### config.mk
export PLATFORM = asap7
export DESIGN_NAME = sha1_pad
export DESIGN_NICKNAME = d
export VERILOG_FILES = /design/src/rtl/sha1_pad.sv
export SDC_FILE = /design/constraint.sdc
export NUM_CORES = 1
export LEC_CHECK = 0
export ABC_AREA = 1
export BUFFER_PORTS_ARGS = -buffer_cell BUFx4_ASAP7_75t_R
export CAP_MARGIN = 25
export CORE_MARGIN = 1.2
export CORE_UTILIZATION = 58
export CORNER = BC
export DETAILED_ROUTE_END_ITERATION = 8
export PLACE_DENSITY = 0.83
export SLEW_MARGIN = 20
export SYNTH_ARGS = -nofsm -noshare
export SYNTH_HDL_FRONTEND = slang
export SYNTH_SLANG_ARGS = --single-unit
### constraint.sdc
# times in ps, capacitances in fF
create_clock -name wb_clk_i -period 260 [get_ports wb_clk_i]
set_input_delay 13 -clock wb_clk_i [delete_from_list [all_inputs] [get_ports wb_clk_i]]
set_output_delay 13 -clock wb_clk_i [all_outputs]
set_load 1 [all_outputs]
### src/rtl/sha1_pad.sv
// sha1_pad: byte-stream message padder feeding the SHA-1 engine.
// Collects bytes into a 512-bit block register, appends the 0x80 marker,
// zero fill and the 64-bit big-endian bit length, and presents whole
// blocks on a valid/ready handshake with a final-block flag.
module sha1_pad (
  input  logic         wb_clk_i,
  input  logic         reset,
  input  logic         in_valid,
  output logic         in_ready,
  input  logic [7:0]   in_data,
  input  logic         in_last,
  output logic         block_valid,
  input  logic         block_ready,
  output logic [511:0] block_o,
  output logic         block_last
);

  typedef enum logic [1:0] {
    S_FILL = 2'd0,
    S_PAD  = 2'd1,
    S_EMIT = 2'd2
  } state_t;

  state_t         r_state;
  state_t         w_state_next;
  logic [511:0]   r_block;
  logic [511:0]   w_block_next;
  logic [6:0]     r_byte_idx;
  logic [6:0]     w_byte_idx_next;
  logic [63:0]    r_bit_len;
  logic [63:0]    w_bit_len_next;
  logic           r_marker_done;
  logic           w_marker_done_next;
  logic           r_last_seen;
  logic           w_last_seen_next;
  logic           r_block_last;
  logic           w_block_last_next;

  logic           w_xfer;
  logic           w_hs;
  logic           w_len_here;

  // Input is only taken while filling; reset holds the stream off.
  assign in_ready    = (r_state == S_FILL) && !reset;
  assign w_xfer      = in_valid && in_ready;
  assign w_hs        = (r_state == S_EMIT) && block_ready;
  // Length fits in this block if the marker lands at byte 55 or earlier,
  // or the marker already went out in the previous block.
  assign w_len_here  = r_marker_done || (r_byte_idx <= 7'd55);

  assign block_valid = (r_state == S_EMIT);
  assign block_o     = r_block;
  assign block_last  = r_block_last;

  // Per-byte next value of the block register. Byte n lives in word n/4,
  // earliest byte of each word in its most significant lane.
  for (genvar gi = 0; gi < 64; gi++) begin : g_byte
    localparam int LSB = 32 * (gi / 4) + 24 - 8 * (gi % 4);
    logic [7:0] w_nb;
    logic [7:0] w_len_byte;
    logic       w_len_en;

    if (gi >= 56) begin : g_len
      assign w_len_byte = r_bit_len[63 - 8 * (gi - 56) -: 8];
      assign w_len_en   = w_len_here;
    end else begin : g_nolen
      assign w_len_byte = 8'h00;
      assign w_len_en   = 1'b0;
    end

    // Select the new content of this byte lane for the current state.
    always_comb begin
      w_nb = r_block[LSB +: 8];
      case (r_state)
        S_FILL: begin
          if (w_xfer && (r_byte_idx == 7'(gi))) begin
            w_nb = in_data;
          end
        end
        S_PAD: begin
          if (!r_marker_done && (r_byte_idx == 7'(gi))) begin
            w_nb = 8'h80;
          end else if ((7'(gi) > r_byte_idx) ||
                       (r_marker_done && (7'(gi) >= r_byte_idx))) begin
            w_nb = 8'h00;
          end
          if (w_len_en) begin
            w_nb = w_len_byte;
          end
        end
        S_EMIT: begin
          if (w_hs) begin
            w_nb = 8'h00;
          end
        end
        default: begin
          w_nb = r_block[LSB +: 8];
        end
      endcase
    end

    assign w_block_next[LSB +: 8] = w_nb;
  end

  // Next-state logic for the FILL / PAD / EMIT sequencer and its counters.
  always_comb begin
    w_state_next       = r_state;
    w_byte_idx_next    = r_byte_idx;
    w_bit_len_next     = r_bit_len;
    w_marker_done_next = r_marker_done;
    w_last_seen_next   = r_last_seen;
    w_block_last_next  = r_block_last;
    case (r_state)
      S_FILL: begin
        if (w_xfer) begin
          w_byte_idx_next = r_byte_idx + 7'd1;
          w_bit_len_next  = r_bit_len + 64'd8;
          if (r_byte_idx == 7'd63) begin
            // Block full: ship raw data, finish padding afterwards if last.
            w_state_next      = S_EMIT;
            w_block_last_next = 1'b0;
            if (in_last) begin
              w_last_seen_next = 1'b1;
            end
          end else if (in_last) begin
            w_state_next     = S_PAD;
            w_last_seen_next = 1'b1;
          end
        end
      end
      S_PAD: begin
        w_marker_done_next = 1'b1;
        w_block_last_next  = w_len_here;
        w_state_next       = S_EMIT;
      end
      S_EMIT: begin
        if (w_hs) begin
          w_byte_idx_next = 7'd0;
          if (r_block_last) begin
            w_state_next       = S_FILL;
            w_bit_len_next     = 64'd0;
            w_marker_done_next = 1'b0;
            w_last_seen_next   = 1'b0;
            w_block_last_next  = 1'b0;
          end else if (r_last_seen) begin
            w_state_next = S_PAD;
          end else begin
            w_state_next = S_FILL;
          end
        end
      end
      default: begin
        w_state_next = S_FILL;
      end
    endcase
  end

  // State and datapath registers with synchronous reset.
  always_ff @(posedge wb_clk_i) begin
    if (reset) begin
      r_state       <= S_FILL;
      r_block       <= '0;
      r_byte_idx    <= '0;
      r_bit_len     <= '0;
      r_marker_done <= 1'b0;
      r_last_seen   <= 1'b0;
      r_block_last  <= 1'b0;
    end else begin
      r_state       <= w_state_next;
      r_block       <= w_block_next;
      r_byte_idx    <= w_byte_idx_next;
      r_bit_len     <= w_bit_len_next;
      r_marker_done <= w_marker_done_next;
      r_last_seen   <= w_last_seen_next;
      r_block_last  <= w_block_last_next;
    end
  end

endmodule

Word level (Yosys, flattened, before mapping)
Cells that the tools add are included.
{"block": "classes", "n_addsub": 2, "n_mul": 0, "div_mod_pow": 0, "n_lt_le_gt_ge": 128, "eq_ne": 199, "shifts": 0, "muxes": 289, "bitwise_logic": 0, "n_reduce_logical": 336}
{"op": "2-to-1 mux 8 bit", "n": 201}
{"op": "case mux 8 bit (3 select lines)", "n": 64}
{"op": "AND reduction 4 bit", "n": 66}
{"op": "== test 7 x 6 -> 1 bit, second input constant", "n": 32}
{"op": ">= comparator 6 x 7 -> 1 bit, first input constant", "n": 32}
{"op": "greater-than comparator 6 x 7 -> 1 bit, first input constant", "n": 32}
{"op": "logical AND 1 bit", "n": 195}
{"op": "2-to-1 mux 64 bit", "n": 3}
{"op": "!= test 3 bit, second input constant", "n": 56}
{"op": "!= test 2 x 1 -> 1 bit, second input constant", "n": 67}
{"op": "case mux 64 bit (2 select lines)", "n": 1}
{"op": "== test 7 x 5 -> 1 bit, second input constant", "n": 16}
{"op": ">= comparator 5 x 7 -> 1 bit, first input constant", "n": 16}
{"op": "greater-than comparator 5 x 7 -> 1 bit, first input constant", "n": 16}
{"op": "adder 64 x 4 -> 64 bit, second input constant", "n": 1}
{"op": "logical OR 1 bit", "n": 64}
{"op": "== test 7 x 4 -> 1 bit, second input constant", "n": 8}
{"op": ">= comparator 4 x 7 -> 1 bit, first input constant", "n": 8}
{"op": "greater-than comparator 4 x 7 -> 1 bit, first input constant", "n": 8}
{"op": "!= test 4 bit, second input constant", "n": 8}
{"op": "== test 7 x 3 -> 1 bit, second input constant", "n": 4}
{"op": ">= comparator 3 x 7 -> 1 bit, first input constant", "n": 4}
{"op": "greater-than comparator 3 x 7 -> 1 bit, first input constant", "n": 4}
{"op": "== test 7 x 2 -> 1 bit, second input constant", "n": 2}
{"op": "other kinds (25)", "n": 46}
{"block": "word_totals", "ff_bits": 588, "latch_bits": 0, "ramBits": 0, "mem_bits_ro": 0, "output_inout_bits": 515, "elab_cells": 1024, "n_memories": 0}

Longest topological paths before layout
Gate-level depths: netlist (run 1).
{"block": "logic_depth", "word_depth": 7, "depth_mapped": 14}

Worst setup path after synthesis (run 1)
Ideal clock, no wire load.
{"block": "synth_timing", "kind": "register to register", "from": "reg r_byte_idx[5]", "to": "reg r_block[481] (netlist: block_o[481])", "setup_ps": 15.1, "t_arrival_ps": 233.6, "t_required_ps": 244.9, "slack_ps": 11.3, "stages_incl_launch_ff": 9, "path_buffers": 1, "synth_period_minus_slack_ps": 248.7, "cell_sequence": "DFFHQNx1 -> INVx1 -> NAND2x1 -> NOR2x1 -> AO21x1 -> AND2x2 -> NAND2x1 -> BUFx3 -> OA21x2"}
{"block": "synth_between", "elab_chain_cells": 5, "word_cells_on_any_way": 15, "cone_classes": "order compare: 3; eq/ne: 3; mux: 3; reduce/logical: 6"}
{"element": "start: declaration", "line": "28", "source": "logic [6:0] r_byte_idx;"}
{"element": "start signal: assignment", "line": "171", "source": "r_byte_idx <= w_byte_idx_next;"}
{"element": ">= comparator 6 x 7 -> 1 bit or == test 7 x 6 -> 1 bit (tied branches)", "line": "84, 76, 81"}
{"element": "logical AND 1 bit (on tied branches)", "line": "84, 81"}
{"element": "logical OR 1 bit or 2-to-1 mux 8 bit (tied branches)", "line": "83, 81"}
{"element": "!= test 4 bit (no source line) or 2-to-1 mux 8 bit (tied branches)"}
{"element": "AND reduction 4 bit (no source line) or case mux 8 bit (3 select lines) (tied branches)"}
{"element": "end signal: assignment", "line": "170", "source": "r_block <= w_block_next;"}
{"element": "end: declaration", "line": "26", "source": "logic [511:0] r_block;"}
Several ways; a longest one is shown, not always the timed one.
A chain may end at the register's enable or synchronous reset.

Final worst setup path (run 1)
{"block": "layout_timing", "from": "reg r_state[1]", "to": "reg r_block[90] (netlist: block_o[90])"}
{"block": "layout_between", "elab_chain_cells": 6, "word_cells_on_any_way": 13, "cone_classes": "eq/ne: 5; mux: 1; reduce/logical: 7"}
{"element": "start: declaration", "line": "24", "source": "state_t r_state;"}
{"element": "start signal: assignment", "line": "169", "source": "r_state <= w_state_next;"}
{"element": "logical NOT 2 bit", "line": "44, 74"}
{"element": "logical AND 1 bit", "line": "44", "source": "assign in_ready = (r_state == S_FILL) && !reset;"}
{"element": "logical AND 1 bit", "line": "45", "source": "assign w_xfer = in_valid && in_ready;"}
{"element": "logical AND 1 bit", "line": "76", "source": "if (w_xfer && (r_byte_idx == 7'(gi))) begin"}
{"element": "!= test 2 x 1 -> 1 bit (no source line)"}
{"element": "AND reduction 4 bit (no source line)"}
Several ways; a longest one is shown, not always the timed one.

==> run_results.csv, run 1 <==
group,metric,value,unit
status,status,"complete, no violations",
cells_and_area,final_common_cell,"INVx1",
floorplanning,initial_core_util,59.1,%
worst_setup_path,cp-start-kind,"flip-flop",
pwr,p_switching,2.26,mW
synthesis,netlist-cell-type-count,42,
worst_setup_path,path_class,"reg2reg",
worst_setup_path,critPathCaptureType,"flip-flop",
global_routing,grt_max_degree,77,
routing,drt_iter0_drc,723,
pwr,clockPowerShare,31.2,%
pwr,p_leak,328,nW
clock_network,cts_tree,"built",
sta,maxSlewViolCount,0,
routing,wl_m2,3860,um
place,hpwl,8840,um
routing,via_per_inst,7.61,
sta,final-setup-viol-count,0,
pwr,p_total,8.06,mW
clock_network,clk_root_buffer_cell,"BUFx8",
clock_network,clock-sinks,585,
floorplanning,ios,528,
global_routing,grt_overflow,0,
place,dpl-instance-area,491,um2
flow_run,drv_cap,0,
synthesis,ys.flop_type,"DFFHQNx1",
sta,tightest_slew,132,ps
synthesis,ys_seq_elements,585,
routing,drt-total-wl,11500,um
pwr,irDropWorstVdd,0.0131,V
global_routing,grt_pass1_wl,16800,um
cells_and_area,nets,4058,
cells_and_area,drive_gt1_share,32.6,%
sta,clock_skew,10.9,ps
synthesis,synthCells,3471,
cells_and_area,final_cell_mix,"INVx1 (635), DFFHQNx1 (584), BUFx4 (526)",
floorplanning,core,723,um2
synthesis,ys_seq_area_share,39.9,%
floorplanning,dieHeight,29.5,um
routing,firstDrtPassIters,4,
clock_network,worstSkewPairLatency,83,ps
clock_network,path_clk_slew,18,ps
hold_path,hp-class,"in2reg",
global_routing,grt_pass1_vias,28700,
floorplanning,die_w,29.5,um
clock_network,cts.htree.levels,1,
cells_and_area,n_antenna_cell,0,
pwr,power_frac_seq,47.4,%
sta,tns,0,ps
sta,max_slew_margin,58.7,%
floorplanning,die_area,873,um2
routing,vias,32800,
sta,finalCriticalPeriod,260,ps
clock_network,clk_path_buf_depth,3,
routing,drc,0,
clock_network,cts_buffers,29,
routing,wl_m3,5660,um
sta,fin_crit_sh,99.9,%
pwr,p_sw_share,28.0,%
pwr,p_per_area,15900,nW/um2
worst_setup_path,critPathRequiredTime,324,ps
routing,wl_m4,1530,um
routing,post_drt_wl_per_cell,2.67,um
place,gp_congestion,0.644,
synthesis,synth.net_count,3484,
routing,ant_nets,0,
global_routing,grt_usage,15.2,%
worst_setup_path,path_max_fanout,16,
sta,final_hold_viol_count,0,
synthesis,async_flop_share,0,%
cells_and_area,design_area,508,um2
sta,rsz0062_at_grt,"no",
synthesis,avgSynthCellArea,0.123,um2
synthesis,synth_area,427,um2
cells_and_area,syn_to_final_growth,18.8,%
sta,whs,0.0818,ps
pwr,power_frac_comb,21.4,%
place,io_buffers,527,
pwr,p_int,5.80,mW
floorplanning,rows,99,
sta,max_freq,3850,MHz
synthesis,synth-warning-count,1,
worst_setup_path,arrival,324,ps
[routing by layer]
| layer | share of wire, % | up-vias | track usage (%) |
|---|---|---|---|
| M7 | 0 | - | 0 |
| M6 | 0.026 | 0 | 0 |
| M5 | 4.0 | 4 | 3.32 |
| M4 | 13 | 482 | 3.98 |
| M3 | 49 | 2451 | 32.0 |
| M2 | 34 | 17700 | 34.9 |
| M1 | - | 12200 | - |
[cells in the mapped netlist (all sizes together), types with 24 or more instances]
master,number,area share [%]
AND2,99,2.0
OA21,269,6.4
DFFHQN,585,40
AOI21,370,10
OAI21,246,6.7
BUF,220,4.2
NOR2,287,6.0
AOI211,24,0.98
OA211,89,2.4
INV,656,6.8
AO21,153,3.1
AND3,79,1.6
NAND3,36,1.4
NAND2,280,5.8
[cell families after synthesis]
kind of cell / count (synthesis) / share of synthesized area (%)
AND/OR/NAND/NOR: 827 / 18.2
buffers and inverters: 876 / 11.1
flip-flops: 585 / 39.9
AO/OA/AOI/OAI: 1176 / 30.6
XOR/XNOR: 7 / 0.263
[power groups by stage]
stage	combinational (mW)	sequential, mW	clock, mW
floorplan	1.13	3.92	0
global placement	1.69	3.94	0
detailed placement	1.70	3.94	0
CTS	1.71	3.83	2.52
global route	1.79	3.83	2.61
finish	1.72	3.82	2.52
[final timing paths]
kind | from | to | slack [ps] | cells past startpoint
max | r_state[1]$_SDFFE_PP0P_ | block_o[90]$_SDFFE_PP0P_ | 0.2 | 8
min | in_data[1] | block_o[465]$_SDFFE_PP0P_ | 0.08 | 5
max reg2reg | r_state[1]$_SDFFE_PP0P_ | block_o[90]$_SDFFE_PP0P_ | 0.2 | 8
min reg2reg | block_o[413]$_SDFFE_PP0P_ | block_o[413]$_SDFFE_PP0P_ | 36 | 1
[registers in the layout (all words and copies together), names as in the netlist]
name           count
block_o          512
block_last         1
r_bit_len         61
r_marker_done      1
r_byte_idx         7
r_last_seen        1
r_state            2
[timing repair]
item | CTS | global route
setup buffers | 0 | 19
hold endpoints to repair | 144 | 15
setup endpoints to repair | 0 | 117
gates resized for setup | 0 | 5
hold buffers | 19 | 3
[worst max-delay path, stage by stage, from the launching register on]
cell	delay, ps
DFFHQNx2	53
NAND2x1	22
BUFx6f	21
INVx3	16
AO21x1	30
OR2x2	27
AND2x2	34
AOI21x1	14
OA21x2	19
[layout make-up]
| class | instances | area [um2] |
|---|---|---|
| Fill cell | 3799 | 215 |
| Multi-Input combinational cell | 2010 | 210 |
| Sequential cell | 585 | 171 |
| Timing Repair Buffer | 763 | 78.4 |
| Inverter | 656 | 29.2 |
| Clock buffer | 44 | 11.7 |
| Tap cell | 248 | 7.23 |
| Clock inverter | 8 | 1.02 |
[stage by stage]
| step | setup slack [ps] | utilization (%) | instances |
|---|---|---|---|
| 2_1_floorplan | 11.3 | - | 3471 |
| 3_3_place_gp | 7.19 | 67.9 | 4220 |
| 3_5_place_dp | 4.52 | 67.9 | 4220 |
| 4_1_cts | 1.57 | 69.9 | 4291 |
| 5_1_grt | 0.147 | 70.2 | 4314 |
| 6_report | 0.155 | 70.2 | 4314 |
No activity file was read; power rests on OpenSTA's default activity.
==> run 2, diff against run 1 <==
--- a/config.mk
+++ b/config.mk
@@ -9,10 +9,10 @@
 export BUFFER_PORTS_ARGS = -buffer_cell BUFx4_ASAP7_75t_R
 export CAP_MARGIN = 25
 export CORE_MARGIN = 1.2
-export CORE_UTILIZATION = 58
+export CORE_UTILIZATION = 45
 export CORNER = BC
 export DETAILED_ROUTE_END_ITERATION = 8
-export PLACE_DENSITY = 0.83
+export PLACE_DENSITY = 0.67
 export SLEW_MARGIN = 20
 export SYNTH_ARGS = -nofsm -noshare
 export SYNTH_HDL_FRONTEND = slang
==> run 2 against run 1 <==
The flow now finishes with violations (setup timing). Via count is 1.6% lower. Total power grew 0.80%. Core utilization decreased by 16 points. Clock power about the same.
==> run_results.csv, run 2 (synthesis results as in run 1) <==
group,metric,value,unit
pwr,p_leak,329,nW
global_routing,grt_overflow,0,
routing,drc,0,
clock_network,cts_buffers,31,
sta,fin_crit_sh,100,%
floorplanning,ios,528,
sta,finalCriticalPeriod,261,ps
global_routing,grt_pass1_vias,28100,
cells_and_area,drive_gt1_share,32.7,%
sta,maxSlewViolCount,0,
routing,post_drt_wl_per_cell,2.81,um
worst_setup_path,critPathCaptureType,"flip-flop",
floorplanning,core,937,um2
worst_setup_path,path_max_fanout,10,
flow_run,drv_cap,0,
worst_setup_path,cp-start-kind,"flip-flop",
clock_network,clk_root_buffer_cell,"BUFx8",
status,violations,"setup timing",
clock_network,path_clk_slew,17,ps
global_routing,grt_max_degree,64,
sta,max_slew_margin,23.5,%
clock_network,worstSkewPairLatency,83,ps
floorplanning,die_area,1100,um2
floorplanning,rows,113,
worst_setup_path,crit_path_top_delay_cell,"DFFHQNx2",
clock_network,clock-sinks,585,
floorplanning,initial_core_util,45.6,%
pwr,irDropWorstVdd,0.00641,V
clock_network,clk_path_buf_depth,3,
cells_and_area,largest_reg_flops,512,
worst_setup_path,path_buf_inv,4,
cells_and_area,nets,4059,
status,status,"finished, violations left",
worst_setup_path,path_class,"reg2reg",
sta,final-setup-viol-count,2,
global_routing,grt_usage,12.8,%
worst_setup_path,critical-path-top-delay-family,"compound AO/OA/AOI/OAI gates",
floorplanning,die_w,33.2,um
cells_and_area,syn_to_final_growth,19.3,%
hold_path,hp-class,"in2reg",
worst_setup_path,crit_chain,"BUFx4f, NOR2x2, AO21x2, INVx4, AO21x1, INVx3, AOI21x1, BUFx4f, NAND3x1, AOI21x1",
routing,firstDrtPassIters,4,
clock_network,cts_tree,"built",
global_routing,grt_pass1_wl,17700,um
cells_and_area,final_util,54.4,%
sta,max_freq,3840,MHz
pwr,p_per_area,15900,nW/um2
place,hpwl,9430,um
place,io_buffers,527,
sta,tightest_slew,245,ps
sta,whs,7.32,ps
worst_setup_path,critPathRequiredTime,320,ps
place,gp_congestion,0.657,
routing,drt_iter0_drc,483,
cells_and_area,final_cell_mix,"INVx1 (634), DFFHQNx1 (583), BUFx4 (526)",
routing,vias,32300,
sta,setup_ws,-0.519,ps
cells_and_area,n_antenna_cell,0,
sta,final_hold_viol_count,0,
routing,ant_nets,0,
floorplanning,dieHeight,33.2,um
worst_setup_path,cpPeakStageDelay,52,ps
sta,clock_skew,12.2,ps
cells_and_area,fin_cells,4351,
routing,via_per_inst,7.42,
clock_network,cts.htree.levels,1,
place,dp.cells,4257,
sta,rsz0062_at_grt,"yes",
routing,drt-total-wl,12200,um
cells_and_area,fillers,5111,
cells_and_area,final_common_cell,"INVx1",
sta,tns,-0.721,ps
worst_setup_path,arrival,320,ps
place,detailedPlace.worstSlack,1.17,ps
[run 2: changes by cell type in the layout (fill, tap and decap cells not counted), moves of 3 or more]
cell	change
INVx5	-3
BUFx6f	+17
INVx6	+3
BUFx2	+11
BUFx3	-27
[run 2: worst paths after layout]
| path | startpoint | endpoint | slack (ps) | cells past startpoint |
|---|---|---|---|---|
| setup / recovery | r_state[1]$_SDFFE_PP0P_ | block_o[392]$_SDFFE_PP0P_ | -0.5 | 10 |
| hold / removal | reset | r_bit_len[31]$_SDFFE_PP0P_ | 7 | 6 |
| hold reg to reg | block_o[500]$_SDFFE_PP0P_ | block_o[500]$_SDFFE_PP0P_ | 36 | 1 |
| setup reg to reg | r_state[1]$_SDFFE_PP0P_ | block_o[392]$_SDFFE_PP0P_ | -0.5 | 10 |
[run 2: tightest hold or removal path: stages]
cell     delay (ps)
BUFx2            10
BUFx2            11
BUFx2            12
BUFx6f           13
BUFx2            28
AOI21x1          10
[run 2: cell type report]
class / count / area [um2] / share of cell area (%)
sequential: 585 / 171 / 33.5
inverter: 656 / 29.2 / 5.74
clock buffer: 46 / 11.7 / 2.29
clock inverter: 9 / 1.46 / 0.286
multi-input combinational: 2010 / 210 / 41.1
timing repair buffer: 762 / 79.0 / 15.5
tap: 283 / 8.25 / 1.62
[run 2: repair_timing]
action,4_1_cts,5_1_grt
hold endpoints to repair,182,0
hold buffers,30,0
setup buffers,0,9
gates resized for setup,4,6
pin swaps,0,3
endpoints found under the setup margin,25,56
[run 2: layer usage]
metal | part of all wire (%) | up-vias | track usage (%) | wire length [um]
M2 | 38 | 17700 | 30.1 | 4610
M7 | 0 | - | 0 | 0
M3 | 48 | 1950 | 26.1 | 5870
M6 | 0.025 | 0 | 0 | 3
M1 | - | 12200 | - | -
M4 | 11 | 410 | 3.87 | 1380
M5 | 3.0 | 6 | 2.31 | 373
[run 2: per-stage QoR]
step / total power, mW / cell area (um2)
finish: 8.12 / 510
global route: 8.31 / 510
CTS: 8.14 / 509
detailed placement: 5.67 / 493
global placement: 5.66 / 493
floorplan: 5.05 / 427
[run 2: power by group]
group	total, mW	leakage [nW]	internal [mW]	switching (mW)
registers	3.82	96.0	3.72	0.107
logic	1.75	221	0.811	0.937
clock network	2.55	12.3	1.29	1.26
total	8.12	329	5.82	2.31
==> run 3, diff against run 2 <==
--- a/config.mk
+++ b/config.mk
@@ -13,6 +13,7 @@
 export CORNER = BC
 export DETAILED_ROUTE_END_ITERATION = 8
 export PLACE_DENSITY = 0.67
+export REMOVE_ABC_BUFFERS = 1
 export SLEW_MARGIN = 20
 export SYNTH_ARGS = -nofsm -noshare
 export SYNTH_HDL_FRONTEND = slang
==> run 3 against run 2 <==
The flow still finishes with violations (setup timing). Non-clock buffer count down 6. Sequential power is essentially flat. Total power grew 3.1%. Global-route usage fell by 0.26 points. Core utilization rose by 0.26 points. Final area up 0.47%. Sequential cell count is the same. First-iteration DRC count up 1.9%. Critical path depth shrank 2. Highest routed layer unchanged.
==> run_results.csv, run 3 (synthesis results as in run 1) <==
group,metric,value,unit
status,status,"finished, violations left",
status,violations,"setup timing",
global_routing,grt_pass1_vias,28100,
sta,final_hold_viol_count,0,
clock_network,path_clk_slew,16,ps
worst_setup_path,critical-path-top-delay-family,"buffers and inverters",
sta,final-setup-viol-count,2,
floorplanning,initial_core_util,45.6,%
floorplanning,die_w,33.2,um
cells_and_area,largest_reg_flops,512,
global_routing,grt_usage,12.6,%
clock_network,clk_path_buf_depth,3,
sta,max_slew_margin,25.5,%
worst_setup_path,path_max_fanout,33,
worst_setup_path,cp-start-kind,"flip-flop",
sta,rsz0062_at_grt,"yes",
cells_and_area,nets,4053,
clock_network,worstSkewPairLatency,85,ps
worst_setup_path,path_buf_inv,4,
place,io_buffers,527,
cells_and_area,n_antenna_cell,0,
global_routing,grt_max_degree,79,
sta,tightest_slew,238,ps
clock_network,cts_buffers,31,
place,gp_congestion,0.638,
worst_setup_path,critPathCaptureType,"flip-flop",
floorplanning,dieHeight,33.2,um
clock_network,cts_tree,"built",
cells_and_area,syn_to_final_growth,19.9,%
cells_and_area,final_common_cell,"INVx1",
clock_network,clock-sinks,585,
cells_and_area,fillers,5006,
routing,ant_nets,0,
sta,setup_ws,-3.56,ps
global_routing,grt_overflow,0,
pwr,p_per_area,16300,nW/um2
floorplanning,ios,528,
worst_setup_path,crit_chain,"BUFx6f, INVx6, NAND2x1, BUFx3, AND3x1, BUFx6f, OA21x2, OA21x2",
worst_setup_path,arrival,329,ps
cells_and_area,final_cell_mix,"INVx1 (629), DFFHQNx1 (582), BUFx4 (526)",
place,hpwl,9100,um
worst_setup_path,path_class,"reg2reg",
routing,drc,0,
pwr,p_leak,331,nW
flow_run,drv_cap,0,
sta,clock_skew,12.0,ps
floorplanning,rows,113,
worst_setup_path,crit_path_top_delay_cell,"DFFHQNx1",
routing,drt_iter0_drc,492,
clock_network,clk_root_buffer_cell,"BUFx8",
sta,max_freq,3790,MHz
floorplanning,core,937,um2
routing,drt-total-wl,12000,um
sta,maxSlewViolCount,0,
pwr,p_total,8.38,mW
sta,tns,-5.75,ps
worst_setup_path,cpPeakStageDelay,39,ps
hold_path,hp-class,"in2reg",
place,dpl-instance-area,493,um2
clock_network,cts.htree.levels,1,
cells_and_area,design_area,512,um2
routing,firstDrtPassIters,4,
floorplanning,die_area,1100,um2
pwr,irDropWorstVdd,0.00881,V
routing,post_drt_wl_per_cell,2.75,um
sta,fin_crit_sh,101,%
cells_and_area,drive_gt1_share,32.9,%
routing,vias,32100,
routing,via_per_inst,7.38,
sta,finalCriticalPeriod,264,ps
global_routing,grt_pass1_wl,17400,um
worst_setup_path,critPathRequiredTime,326,ps
-- run 3: repair_timing --
action / CTS / global route
endpoints found under the setup margin: 14 / 133
cloned: 0 / 0
hold endpoints to repair: 201 / 4
hold buffers: 24 / 4
resized for setup: 2 / 23
setup buffers: 0 / 9
pin swaps: 0 / 5
-- run 3: path summary, 6_finish.rpt --
path	cells past startpoint	slack, ps	end	startpoint
hold / removal	6	6	block_o[469]$_SDFFE_PP0P_	in_data[5]
setup reg to reg	8	-4	block_o[53]$_SDFFE_PP0P_	r_state[0]$_SDFFE_PP0P_
setup / recovery	8	-4	block_o[53]$_SDFFE_PP0P_	r_state[0]$_SDFFE_PP0P_
hold reg to reg	1	36	block_o[497]$_SDFFE_PP0P_	block_o[497]$_SDFFE_PP0P_
-- run 3: routing by layer --
metal  wire [um]  up-vias  GRT usage (%)  share of wire [%]
M5           413        4           2.56                3.5
M3          5850     1844           26.1                 49
M7             0        -              0                  0
M6             2        0              0              0.017
M4          1170      424           3.27                9.8
M1             -    12200              -                  -
M2          4510    17600           29.2                 38
-- run 3: area by class of cell --
class                           count  area [um2]  area share [%]
Multi-Input combinational cell   2010         210            41.0
Sequential cell                   585         171            33.3
Timing Repair Buffer              756        78.9            15.4
Inverter                          656        29.4            5.73
Clock buffer                       48        13.6            2.65
Tap cell                          283        8.25            1.61
Clock inverter                      9        1.62           0.316
-- run 3: worst min-delay path: stages --
cell      delay (ps)
BUFx2             11
BUFx4             18
AND3x1            15
BUFx6f            17
AOI211x1          13
NOR2x1             8
-- run 3: through the flow --
stage	setup slack, ps	hold slack [ps]	cells	utilization (%)
2_1_floorplan	-773	7.73	3251	-
3_3_place_gp	-1.97	35.9	4253	52.6
3_5_place_dp	-5.00	36.1	4253	52.6
4_1_cts	0.140	0.0355	4334	54.4
5_1_grt	-1.10	5.54	4347	54.7
6_report	-3.56	5.75	4347	54.7
-- run 3: power by group --
part | internal (mW) | switching, mW | total, mW
Sequential | 3.71 | 0.106 | 3.82
Combinational | 0.811 | 0.934 | 1.74
Clock | 1.52 | 1.29 | 2.81
